<file path="src/rtl/calculator_pkg.sv">
// Shared calculator types and helpers: converter state encoding, digit sizing,
// and the reference binary-to-BCD conversion used by benches.
package calculator_pkg;

    typedef enum logic [1:0] {IDLE, SHIFT, DONE} bcd_state_t;

    // ceil(bits * log10(2)) in fixed point; log10(2) ~= 0.30103
    function automatic int digits_for_bits(int bits);
        longint scaled;
        scaled = longint'(bits) * 64'sd30103;
        return int'((scaled + 64'sd99999) / 64'sd100000);
    endfunction

    function automatic logic [127:0] bin_to_bcd(input longint unsigned value, input int digits);
        logic [127:0] res;
        longint unsigned v;
        res = '0;
        v   = value;
        for (int i = 0; i < digits && i < 32; i++) begin
            res[4*i +: 4] = 4'(v % 64'd10);
            v             = v / 64'd10;
        end
        return res;
    endfunction

endpackage

</file>
<file path="src/rtl/bcd_digit_adj.sv">
// Double-dabble correction cell: a BCD digit of 5 or more gets +3 before the shift.
module bcd_digit_adj (
    input  logic [3:0] digit,
    output logic [3:0] adjusted
);

    assign adjusted = (digit >= 4'd5) ? digit + 4'd3 : digit;

endmodule

</file>
<file path="src/rtl/bcd_converter.sv">
// Iterative binary-to-BCD converter, one double-dabble step per clock, with
// valid/ready handshakes and optional sign/magnitude handling.
//
//   state | meaning
//   IDLE  | in_ready high, waiting for an operand
//   SHIFT | one adjust+shift step per cycle, BITS steps total
//   DONE  | out_valid high, result held until out_ready
module bcd_converter
    import calculator_pkg::*;
#(
    parameter int BITS   = 32,
    parameter int DIGITS = 10,
    parameter bit SIGNED = 1'b0
) (
    input  logic                  clk,
    input  logic                  rst_n,
    input  logic                  in_valid,
    output logic                  in_ready,
    input  logic [BITS-1:0]       in_data,
    output logic                  out_valid,
    input  logic                  out_ready,
    output logic [DIGITS*4-1:0]   out_bcd,
    output logic                  out_sign,
    output logic                  out_overflow
);

    localparam int CNT_W = $clog2(BITS + 1);
    localparam int ACC_W = 4 * DIGITS;

    bcd_state_t        state, state_next;
    logic [BITS-1:0]   operand;
    logic [ACC_W-1:0]  acc, acc_adj;
    logic [CNT_W-1:0]  cnt;
    logic              sign, overflow;

    for (genvar g = 0; g < DIGITS; g++) begin : g_adj
        bcd_digit_adj u_adj (
            .digit    (acc[4*g +: 4]),
            .adjusted (acc_adj[4*g +: 4])
        );
    end

    always_ff @(posedge clk or negedge rst_n) begin
        if (!rst_n) state <= IDLE;
        else        state <= state_next;
    end

    always_comb begin
        state_next = state;
        case (state)
            IDLE:    if (in_valid)             state_next = SHIFT;
            SHIFT:   if (cnt == CNT_W'(1))     state_next = DONE;
            DONE:    if (out_ready)            state_next = IDLE;
            default:                           state_next = IDLE;
        endcase
    end

    always_ff @(posedge clk or negedge rst_n) begin
        if (!rst_n) begin
            operand  <= '0;
            acc      <= '0;
            cnt      <= '0;
            sign     <= 1'b0;
            overflow <= 1'b0;
        end else begin
            case (state)
                IDLE: begin
                    if (in_valid) begin
                        // Negation of the most negative value yields 2^(BITS-1), still correct unsigned.
                        if (SIGNED && in_data[BITS-1]) begin
                            operand <= -in_data;
                            sign    <= 1'b1;
                        end else begin
                            operand <= in_data;
                            sign    <= 1'b0;
                        end
                        acc      <= '0;
                        overflow <= 1'b0;
                        cnt      <= CNT_W'(BITS);
                    end
                end
                SHIFT: begin
                    acc      <= {acc_adj[ACC_W-2:0], operand[BITS-1]};
                    operand  <= {operand[BITS-2:0], 1'b0};
                    overflow <= overflow | acc_adj[ACC_W-1];
                    cnt      <= cnt - CNT_W'(1);
                end
                default: begin
                end
            endcase
        end
    end

    assign in_ready     = (state == IDLE);
    assign out_valid    = (state == DONE);
    assign out_bcd      = acc;
    assign out_sign     = sign;
    assign out_overflow = overflow;

endmodule

</file>
<file path="config.mk">
export PLATFORM = asap7
export DESIGN_NAME = bcd_converter
export DESIGN_NICKNAME = d
export VERILOG_FILES = /design/src/rtl/calculator_pkg.sv /design/src/rtl/bcd_digit_adj.sv /design/src/rtl/bcd_converter.sv
export SDC_FILE = /design/constraint.sdc
export NUM_CORES = 1
export LEC_CHECK = 0
export ABC_AREA = 1
export BUFFER_PORTS_ARGS = -buffer_cell BUFx4_ASAP7_75t_R
export CORE_MARGIN = 1
export CORE_UTILIZATION = 60
export CORNER = TC
export CTS_BUF_LIST = BUFx2_ASAP7_75t_R BUFx4_ASAP7_75t_R BUFx8_ASAP7_75t_R
export CTS_CLUSTER_SIZE = 16
export DETAILED_ROUTE_END_ITERATION = 6
export PLACE_DENSITY = 0.8
export SYNTH_ARGS = -nofsm -noshare
export SYNTH_HDL_FRONTEND = slang
export SYNTH_HIERARCHICAL = 1
export SYNTH_MINIMUM_KEEP_SIZE = 0
export SYNTH_SLANG_ARGS = --single-unit
</file>
<file path="constraint.sdc">
# times in ps, capacitances in fF
create_clock -name clk -period 425 [get_ports clk]
set_input_delay 85 -clock clk [delete_from_list [all_inputs] [get_ports clk]]
set_output_delay 85 -clock clk [all_outputs]
set_load 5 [all_outputs]
</file>
Yosys cells after proc, flatten, opt, wreduce, memory -nomap -nowiden
Index checks and enable logic that the tools add are counted.
{"block": "word_totals", "output_inout_bits": 44, "word_cells": 59, "reg_bits": 81, "input_bits": 36}
{"block": "classes", "add_sub_neg": 11, "n_eq_ne": 6, "mux": 22, "n_lt_le_gt_ge": 10, "n_reduce_logical": 4, "n_bitwise": 1}
{"operator": "40-bit one-hot mux with 2 select lines", "count": 1}
{"operator": "32-bit one-hot mux with 2 select lines", "count": 1}
{"operator": "4-bit by 2-bit adder with 4-bit output (second input constant)", "count": 10}
{"operator": "4-bit by 3-bit greater-or-equal comparator with 1-bit output (second input constant)", "count": 10}
{"operator": "4-bit two-way mux", "count": 10}
{"operator": "40-bit two-way mux", "count": 1}
{"operator": "32-bit two-way mux", "count": 1}
{"operator": "6-bit one-hot mux with 2 select lines", "count": 1}
{"operator": "6-bit by 1-bit == test with 1-bit output (second input constant)", "count": 1}
{"operator": "2-bit two-way mux", "count": 3}
{"operator": "6-bit two-way mux", "count": 1}
{"operator": "2-bit one-hot mux with 3 select lines", "count": 1}
{"operator": "6-bit by 1-bit subtractor with 6-bit output (second input constant)", "count": 1}
{"operator": "2-bit inequality test (second input constant)", "count": 2}
{"operator": "3-bit AND reduction", "count": 1}
{"operator": "2-bit by 1-bit == test with 1-bit output (second input constant)", "count": 1}
{"operator": "2-bit == test (second input constant)", "count": 1}
{"operator": "2-bit logical NOT", "count": 1}
{"operator": "2-bit by 1-bit inequality test with 1-bit output (second input constant)", "count": 1}
{"operator": "1-bit one-hot mux with 2 select lines", "count": 1}
{"operator": "2-bit AND reduction", "count": 1}
{"operator": "2-bit nonzero test", "count": 1}
{"operator": "1-bit two-way mux", "count": 1}
{"operator": "1-bit OR", "count": 1}

Longest topological paths before layout
Gate-level depths: netlist of run 1.
{"block": "depth", "ltp_word": 4, "depth_mapped": 8, "mapped_depth_nobuf": 5}

By module
The synthesis of run 1 kept the hierarchy.
{"mod": "bcd_converter", "n_inst": 1, "area_each_um2": 58.291, "cells_per_inst": 364, "seq_area_each_um2": 30.705}
{"mod": "bcd_digit_adj", "n_inst": 10, "area_each_um2": 1.618, "cells_per_inst": 15, "seq_area_each_um2": 0.000}

Worst setup path before layout of run 1
No wires, ideal clock.
{"block": "synth_timing", "path_kind": "in2reg", "startpoint": "input in_valid", "endpoint": "register operand[10]", "path_buffers": 3, "path_stages": 8, "required_ps": 399.5, "setup_ps": 25.5, "setup_slack_ps": 187.9, "arrival_time_ps": 211.7, "path_cell_list": "INVx1 -> AOI21x1 -> BUFx6f -> INVx3 -> BUFx12f -> BUFx12f -> AND2x4 -> AOI21x1"}
{"block": "synth_via", "elab_chain_len": 2}
{"element": "from (decl)", "line": "bcd_converter.sv:17", "rtl": "input logic in_valid,"}
{"element": "2-bit inequality test (no line)"}
{"element": "2-bit AND reduction (no line)"}
{"element": "to (signal assigned)", "line": "bcd_converter.sv:71", "rtl": "operand <= -in_data;"}
{"element": "to (signal assigned)", "line": "bcd_converter.sv:74", "rtl": "operand <= in_data;"}
{"element": "to (signal assigned)", "line": "bcd_converter.sv:84", "rtl": "operand <= {operand[BITS-2:0], 1'b0};"}
{"element": "to (decl)", "line": "bcd_converter.sv:31", "rtl": "logic [BITS-1:0] operand;"}
Every way passes these cells.
A chain may end at the register's enable or synchronous reset.

Worst setup path after layout of run 1
{"block": "layout_timing", "startpoint": "register state[0]", "endpoint": "output out_valid"}
{"block": "layout_via", "elab_chain_len": 1}
{"element": "from (decl)", "line": "bcd_converter.sv:30", "rtl": "bcd_state_t state, state_next;"}
{"element": "from (signal assigned)", "line": "bcd_converter.sv:45", "rtl": "else state <= state_next;"}
{"element": "2-bit == test", "line": "bcd_converter.sv:95", "rtl": "assign out_valid = (state == DONE);"}
{"element": "to (decl)", "line": "bcd_converter.sv:20", "rtl": "output logic out_valid,"}
Every way passes these cells.

==> results of run 1 <==
==> power groups by stage <==
stage	combinational [mW]	clock [mW]	sequential, mW
after floorplan	0.881	0	0.438
after global placement	1.00	0	0.444
after detailed placement	1.02	0	0.445
after CTS	1.02	0.130	0.439
after global routing	1.07	0.137	0.444
final	1.02	0.128	0.439
==> worst min path at each step <==
| stage | startpoint | to |
|---|---|---|
| after floorplan | rst_n | cnt[0]$_DFFE_PN0P_ |
| after global placement | operand[0]$_DFFE_PN0P_ | operand[0]$_DFFE_PN0P_ |
| after detailed placement | operand[29]$_DFFE_PN0P_ | operand[29]$_DFFE_PN0P_ |
| after CTS | in_data[0] | operand[0]$_DFFE_PN0P_ |
| after global routing | in_data[0] | operand[0]$_DFFE_PN0P_ |
| final | in_data[0] | operand[0]$_DFFE_PN0P_ |
==> through the flow <==
step	setup slack, ps	cells	area, um^2	hold WS, ps
finish	115.4	746	87.49	48.14
global route	107.3	746	87.49	42.94
CTS	113.2	746	87.49	45.37
detailed placement	111.9	731	86.04	71.47
global placement	116.3	731	86.04	70.11
floorplan	187.9	594	77.97	63.84
==> critical path: stages (launching register included) <==
cell and delay [ps]:
DFFASRHQNx1 87, INVx1 26, NOR2x1 14, BUFx4 34
==> layout by cell type, fill, tap and decap left out, drive strengths merged <==
cell type	netlist	routed
OA21	2	2
AND3	4	4
OR3	1	1
XOR2	10	10
INV	85	85
BUF	24	96
TIELO	1	1
NAND2	20	20
NOR2	57	57
AOI21	53	53
AOI211	20	20
NOR3	1	1
AO31	1	1
NAND3	2	2
TIEHI	1	81
AND2	52	52
OAI21	22	22
AO22	41	41
DFFASRHQN	81	81
AO21	36	36
==> cells by family (layout without fill, tap and decap cells) <==
logic type | after synthesis | in the layout
flops | 81 | 81
simple gates | 137 | 137
buf+inv | 109 | 181
other cells | 2 | 82
compound gates | 175 | 175
xor+xnor | 10 | 10
==> state kept, by name (all words and copies together) (netlist names) <==
name / count
cnt: 6
operand: 32
out_bcd: 40
out_overflow: 1
state: 2
==> routing by layer <==
metal | up-vias | part of all wire, % | track usage [%]
M1 | 1878 | - | -
M2 | 2701 | 39 | 20.88
M3 | 247 | 49 | 17.59
M4 | 52 | 8.0 | 2.237
M5 | 0 | 4.2 | 3.821
M6 | 0 | 0 | 0
M7 | - | 0 | 0
==> layout make-up <==
class,count,area [um^2]
well taps,80,2.333
tie cells,82,3.587
inverters,85,3.776
repair buffers,81,8.281
flip-flops and latches,81,30.71
fillers,636,32.06
clock buffers,15,1.458
multi-input cells,322,37.35
==> reports/qor.txt, run 1 <==
First-pass iteration count of the detailed router: 2
Final Setup Violations: 0
Seq pwr share: 27.7%
Row count: 40
Layout overhead on the synthesized area: 17.48%
Share of layout cells above drive strength 1: 28.53%
Launch point of the worst reg-to-reg path: state[1]$_DFFE_PN0P_
Final wirelength: 1.211 mm
PD cells: 18,080 nW/um^2
Antenna Nets Post-Route: 0
Worst Hold Class: in -> reg
R2r worst-path depth: 5
DP Wirelength: 832.7 um
Die area: 172.7 um^2
Cell Area, Synth: 74.48 um^2
Yosys top cell area share: 41.23%
Core Util, Final: 73.18%
Adder-cell area share of the yosys netlist: 0%
Diode count: 0
Grt ovf: 0
TNS Setup: 0 ps
Vias in the first global route: 4,722
Starting density of the core: 62.29%
Largest net degree at the start of global routing: 82
Crit path launch: state[0]$_DFFE_PN0P_
Initial DRC Count: 89
Nets: 698
Die H: 13.14 um
Synth cell types: 28
XOR/XNOR Fraction of Synth Area: 2.349%
# resized after CTS: 0
Setup Skew: 4.162 ps
CTS tree: built
F_max: 3230 MHz
Total length of routed M4 wires: 97 um
Worst Path Arrival: 225 ps
Setup crit start kind: register
Core Box Area: 119.6 um^2
CTS H-tree lvls: 3
Worst setup EP type: output port
WHS Path Cells: 2
Critical Setup Path Class: reg -> out
Leak Pwr: 58.26 nW
Post-synthesis compound-gate area fraction: 28.99%
Postcts setup bufs: 0
Total track usage: 9.041%
Number of synthesized register bits: 81
MaxCap Viol Count: 0
Setup crit end: out_valid
Clock sink count: 81
Unrepaired setup endpoints after global routing: no
Yosys top cell by area: DFFASRHQNx1
Via count: 4,878
Simple-Gate Fraction of Synth Area: 18.81%
Clk root buf: BUFx4
Total CTS buffers: 9
Int Pwr: 0.8690 mW
Ys flop type: DFFASRHQNx1
Worst-skew pair later-pin latency: 63 ps
IO Port Bufs: 78
WL M3: 593 um
Clk buf depth: 2
Status: completed
WL per Instance: 1.623 um
Clock power frac: 8.1%
Hold Buf Count CTS: 0
Comb power frac: 64.2%
Vias per cell: 6.539
DRC: 0
Ports: 80
Design Power: 1.582 mW
Period utilization: 72.84%
Ranking of synthesized cells by area: DFFASRHQNx1 41%, AOI21x1 8.3%, NOR2x1 5.4%
Synthesized instance count: 514
Yosys warns: 42
Required time of the worst setup path: 340 ps
Slew @ Worst Pin: 216.4 ps
Asr flop ratio synth: 100.0%
First-pass GRT wire length: 2.119 mm
Worst rel slew slack: 32.36%
Switching Fraction: 45.07%
Fin. Hold Viols: 0
R2R Setup Slk: 134 ps
CP max FO: 6
P_sw: 0.7130 mW
Worst VDD drop: 0.01105 V
Clock slew at reported path FFs: 24 ps
Wl on M2: 468 um
Gp weighted congestion: 0.5169
Register area share after synthesis: 41.23%
Mean post-synth cell area: 0.1449 um^2
Most frequent cell after synthesis: INVx1
Top cells by count, synth: 83 x INVx1, 81 x DFFASRHQNx1, 53 x AOI21x1
Fin. max-slew vios: 0
Fin crit period: 309.6 ps
Die Wd: 13.14 um
Largest family of logic cells by synthesized area: compound AO/OA/AOI/OAI gates
Reg-to-reg endpoint: operand[15]$_DFFE_PN0P_
Power figures use the tool's default switching activity.
==> inputs of run 2 (changes only) <==
Clock period 425 ps to 310 ps, I/O delays scaled along.
==> reports/qor.txt, run 2 (synthesized netlist as in run 1, its figures left out) <==
Status: completed
Period utilization: 91.95%
Clk buf depth: 2 (unchanged)
Core Box Area: 119.6 um^2 (unchanged)
Antenna Nets Post-Route: 0 (unchanged)
Dpl cell area: 86.39 um^2 (+0.41%)
Total track usage: 9.176% (+0.13 points)
Share of layout cells above drive strength 1: 28.85% (+0.32 points)
Total CTS buffers: 9 (unchanged)
IO Port Bufs: 78 (unchanged)
Wl on M2: 463 um (-1.1%)
First-pass iteration count of the detailed router: 2 (unchanged)
Die Wd: 13.14 um (unchanged)
Unrepaired setup endpoints after global routing: no
Total length of routed M4 wires: 89 um (-8.2%)
Worst setup EP type: output port
MaxCap Viol Count: 0 (unchanged)
# resized after CTS: 0 (unchanged)
Most frequent cells in the layout: 87 x BUFx4, 83 x INVx1, 81 x DFFASRHQNx1, 81 x TIEHIx1, 53 x AOI21x1
Clock slew at reported path FFs: 25 ps (about the same)
CTS H-tree lvls: 3 (unchanged)
Design Power: 2.174 mW (+37%)
TNS Setup: 0 ps (unchanged)
Final Setup Violations: 0 (unchanged)
Setup crit start kind: register
PD cells: 24,730 nW/um^2 (+37%)
Setup Skew: 3.953 ps (-0.2090 ps)
Final wirelength: 1.231 mm (+1.7%)
Clock sink count: 81 (unchanged)
Largest net degree at the start of global routing: 82 (unchanged)
Int Pwr: 1.185 mW (+36%)
Seq pwr share: 27.6% (about the same)
Clock power frac: 8.0% (about the same)
Fin crit period: 285.1 ps
Worst rel slew slack: 37.16% (+4.8 points)
Worst Hold Class: in -> reg
Vias in the first global route: 4,790 (+1.4%)
Commonest non-fill, non-tap cell in the layout: BUFx4
Starting density of the core: 62.29% (unchanged)
Gp weighted congestion: 0.5206 (+0.72%)
Row count: 40 (unchanged)
Crit path cell chain: INVx1 > NOR2x1 > BUFx4
F_max: 3508 MHz
Slew @ Worst Pin: 201.1 ps (-15.36 ps)
Grt ovf: 0 (unchanged)
Worst VDD drop: 0.01699 V (+54%)
Comb power frac: 64.4% (+0.2 points)
Fin. max-slew vios: 0 (unchanged)
Switching Fraction: 45.50% (+0.43 points)
Leak Pwr: 59.03 nW (+1.3%)
WL M3: 634 um (+6.9%)
Nets: 700 (+0.29%)
Vias per cell: 6.539 (about the same)
Critical Setup Path Class: reg -> out
P_sw: 0.9889 mW (+39%)
Fin. Hold Viols: 0 (unchanged)
Max reg flops: 40 (unchanged)
Die H: 13.14 um (unchanged)
DRC: 0 (unchanged)
Via count: 4,898 (+0.41%)
WL per Instance: 1.644 um (+1.2%)
Diode count: 0 (unchanged)
Hold Buf Count CTS: 0 (unchanged)
Worst path max stage delay: 87 ps (about the same)
DP Wirelength: 867 um (+4.1%)
Postcts setup bufs: 0 (unchanged)
Clk root buf: BUFx4
Top Metal Used: M5
Worst Path Arrival: 223 ps (-2 ps)
Worst-skew pair later-pin latency: 63 ps (about the same)
CP max FO: 6 (unchanged)
Fin area: 87.87 um^2 (+0.43%)
Required time of the worst setup path: 248 ps (-92 ps)
Layout overhead on the synthesized area: 17.99%
CTS tree: built
Initial DRC Count: 58 (-35%)
First-pass GRT wire length: 2.143 mm (+1.1%)
Ports: 80 (unchanged)
Slowest cell on crit path: DFFASRHQNx1
Die area: 172.7 um^2 (unchanged)
run 2: cell count changes in the layout (fill, tap and decap cells not counted), sizes merged:
cell and change:
INV +6, BUF -3
run 2: final cells by class:
cell class                 instances  area, um^2
fill                             597       31.68
tie                               82       3.587
multi-input combinational        322       37.35
clock inverter                     6      0.3937
inverter                          85       3.776
timing repair buffer              83       8.631
sequential                        81       30.71
clock buffer                      10       1.094
tap                               80       2.333
run 2: worst paths after layout:
kind                                          from                       to  slack, ps  depth (start not counted)
min in group asynchronous                    rst_n  out_bcd[35]$_DFFE_PN0P_         27                          1
max in group asynchronous                    rst_n  operand[17]$_DFFE_PN0P_        229                          1
hold / removal                          in_data[0]   operand[0]$_DFFE_PN0P_         24                          2
setup reg to reg              state[1]$_DFFE_PN0P_       cnt[5]$_DFFE_PN0P_         41                          6
setup / recovery              state[0]$_DFFE_PN0P_                out_valid         25                          3
hold reg to reg            operand[30]$_DFFE_PN0P_  operand[31]$_DFFE_PN0P_         67                          2
run 2: critical path: cells and delay by family, from the launching register on:
family                 cells  cell delay [ps]
buffers and inverters      2               60
DFF                        1               87
and+or+nand+nor            1               13
run 2: metal layers:
metal / vias up / track usage (%)
M7: - / 0
M6: 0 / 0
M5: 0 / 3.145
M4: 50 / 2.441
M3: 223 / 19.17
M2: 2744 / 20.09
M1: 1881 / -
run 2: power groups by stage:
| stage | clock network (mW) | logic [mW] | registers (mW) |
|---|---|---|---|
| finish | 0.174 | 1.40 | 0.600 |
| global route | 0.186 | 1.48 | 0.608 |
| CTS | 0.176 | 1.41 | 0.601 |
| detailed placement | 0 | 1.41 | 0.609 |
| global placement | 0 | 1.38 | 0.609 |
| floorplan | 0 | 1.21 | 0.600 |
run 2: metrics by stage:
stage | util [%] | hold WS [ps] | std cells | worst slack (ps)
after floorplan | - | 40.84 | 594 | 75.57
after global placement | 72.26 | 69.85 | 733 | 53.97
after detailed placement | 72.26 | 70.08 | 733 | 48.02
after CTS | 73.50 | 22.78 | 749 | 22.94
after global routing | 73.50 | 19.48 | 749 | 16.36
final | 73.50 | 24.44 | 749 | 24.95
==> inputs of run 3 (changes only) <==
Settings changed: MAX_ROUTING_LAYER set to M5.
==> reports/qor.txt, run 3 (synthesized netlist as in run 1, its figures left out) <==
Fin. Hold Viols: 0 (unchanged)
Max reg flops: 40 (unchanged)
DRC: 0 (unchanged)
Row count: 40 (unchanged)
PnR worst setup slack: 24.03 ps (-0.9201 ps)
Leak Pwr: 59.75 nW (+1.2%)
Vias per cell: 6.457 (-1.3%)
Nets: 700 (unchanged)
Wl on M2: 483 um (+4.3%)
Commonest non-fill, non-tap cell in the layout: BUFx4
CTS tree: built
Worst path depth: 3 (unchanged)
Fin. max-slew vios: 0 (unchanged)
Initial DRC Count: 122 (+110%)
Launch point of the worst reg-to-reg path: state[1]$_DFFE_PN0P_
Core Box Area: 119.6 um^2 (unchanged)
Dpl cell area: 86.39 um^2 (unchanged)
Unrepaired setup endpoints after global routing: no
Most frequent cells in the layout: 87 x BUFx4, 83 x INVx1, 81 x DFFASRHQNx1, 81 x TIEHIx1, 53 x AOI21x1
Total CTS buffers: 9 (unchanged)
F_max: 3497 MHz (-0.32%)
Worst-skew pair later-pin latency: 63 ps (about the same)
Worst Path Arrival: 224 ps (about the same)
Hold slack final: 25.29 ps (+0.8517 ps)
Crit path launch: state[0]$_DFFE_PN0P_
Grt ovf: 0 (unchanged)
Layout overhead on the synthesized area: 18.60%
Clk root buf: BUFx4
First-pass iteration count of the detailed router: 2 (unchanged)
Period utilization: 92.25% (+0.30 points)
Die Wd: 13.14 um (unchanged)
Final wirelength: 1.232 mm (about the same)
CP max FO: 6 (unchanged)
Reg-to-reg endpoint: operand[13]$_DFFE_PN0P_
PD cells: 25,050 nW/um^2 (+1.3%)
R2r worst-path depth: 6 (unchanged)
Crit path cell chain: INVx1 > NOR2x1 > BUFx4
Crit-path leading delay family: flip-flops
Setup Skew: 4.066 ps (+0.1129 ps)
Clock sink count: 81 (unchanged)
First-pass GRT wire length: 2.138 mm (-0.23%)
Share of layout cells above drive strength 1: 28.85% (unchanged)
Postcts setup bufs: 0 (unchanged)
Slowest cell on crit path: DFFASRHQNx1
Buf/Inv on CP: 2 (unchanged)
DP Wirelength: 872.5 um (+0.63%)
WL per Instance: 1.645 um (about the same)
Starting density of the core: 62.29% (unchanged)
Die H: 13.14 um (unchanged)
Ports: 80 (unchanged)
Largest net degree at the start of global routing: 82 (unchanged)
TNS Setup: 0 ps (unchanged)
Fin crit period: 286.0 ps (+0.9201 ps)
Worst setup EP type: output port
Antenna Nets Post-Route: 0 (unchanged)
R2R Setup Slk: 42 ps (about the same)
Diode count: 0 (unchanged)
Top Metal Used: M5
Slew @ Worst Pin: 212.0 ps (+10.87 ps)
Setup crit end: out_valid
CTS H-tree lvls: 3 (unchanged)
Final Setup Violations: 0 (unchanged)
Setup crit start kind: register
WL M3: 637 um (+0.47%)
Fin area: 88.33 um^2 (+0.51%)
Required time of the worst setup path: 248 ps (about the same)
Clock slew at reported path FFs: 24 ps (about the same)
Die area: 172.7 um^2 (unchanged)
IO Port Bufs: 78 (unchanged)
Clk buf depth: 2 (unchanged)
MaxCap Viol Count: 0 (unchanged)
Hold Buf Count CTS: 0 (unchanged)
Status: completed
Gp weighted congestion: 0.5607 (+7.7%)
Worst VDD drop: 0.01661 V (-2.3%)
Worst Hold Class: in -> async
Fill cells: 607 (+1.7%)
# resized after CTS: 0 (unchanged)
Vias in the first global route: 4,752 (-0.79%)
Critical Setup Path Class: reg -> out
Worst slack at placement: 47.51 ps (-0.5080 ps)
Total track usage: 11.81% (+2.6 points)
Total length of routed M4 wires: 65 um (-27%)
Via count: 4,836 (-1.3%)
Worst path max stage delay: 87 ps (about the same)
Worst rel slew slack: 33.76% (-3.4 points)
==> run 3: cell type report <==
type	instances	area (um^2)	area share, %
clock inverter	1	0.07290	0.08254
tie	82	3.587	4.061
clock buffer	15	1.866	2.113
inverter	85	3.776	4.275
sequential	81	30.71	34.76
timing repair buffer	83	8.631	9.772
multi-input combinational	322	37.35	42.29
tap	80	2.333	2.641
==> run 3: worst register-to-register path: cells and delay by family (launching register included) <==
| kind | cells | stage delay [ps] |
|---|---|---|
| compound gates | 2 | 40 |
| buf+inv | 2 | 58 |
| flops | 1 | 81 |
| simple gates | 2 | 71 |
==> run 3: routing by layer <==
layer | up-vias | GRT usage (%)
M7 | - | -
M6 | 0 | -
M5 | 0 | 3.425
M4 | 51 | 1.650
M3 | 205 | 18.78
M2 | 2699 | 20.41
M1 | 1881 | -
==> run 3: metrics by stage <==
stage | total power, mW | cells | util [%]
final | 2.213 | 749 | 73.88
after floorplan | 1.808 | 594 | -
after CTS | 2.223 | 749 | 73.88
after global placement | 1.992 | 733 | 72.26
after global routing | 2.302 | 749 | 73.88
after detailed placement | 2.016 | 733 | 72.26
==> run 3: worst min-delay path by stage <==
stage | slack (ps) | end | cells after the start
floorplan | 41 | cnt[0]$_DFFE_PN0P_ | 0
global placement | 70 | operand[0]$_DFFE_PN0P_ | 2
detailed placement | 70 | operand[0]$_DFFE_PN0P_ | 2
CTS | 24 | operand[0]$_DFFE_PN0P_ | 2
global route | 21 | operand[0]$_DFFE_PN0P_ | 2
finish | 25 | out_bcd[34]$_DFFE_PN0P_ | 1
==> run 3: power breakdown <==
group | internal (mW) | switching (mW) | total (mW)
sequential | 0.528 | 0.0730 | 0.601
clock | 0.110 | 0.100 | 0.211
combinational | 0.589 | 0.813 | 1.40
total | 1.23 | 0.986 | 2.21
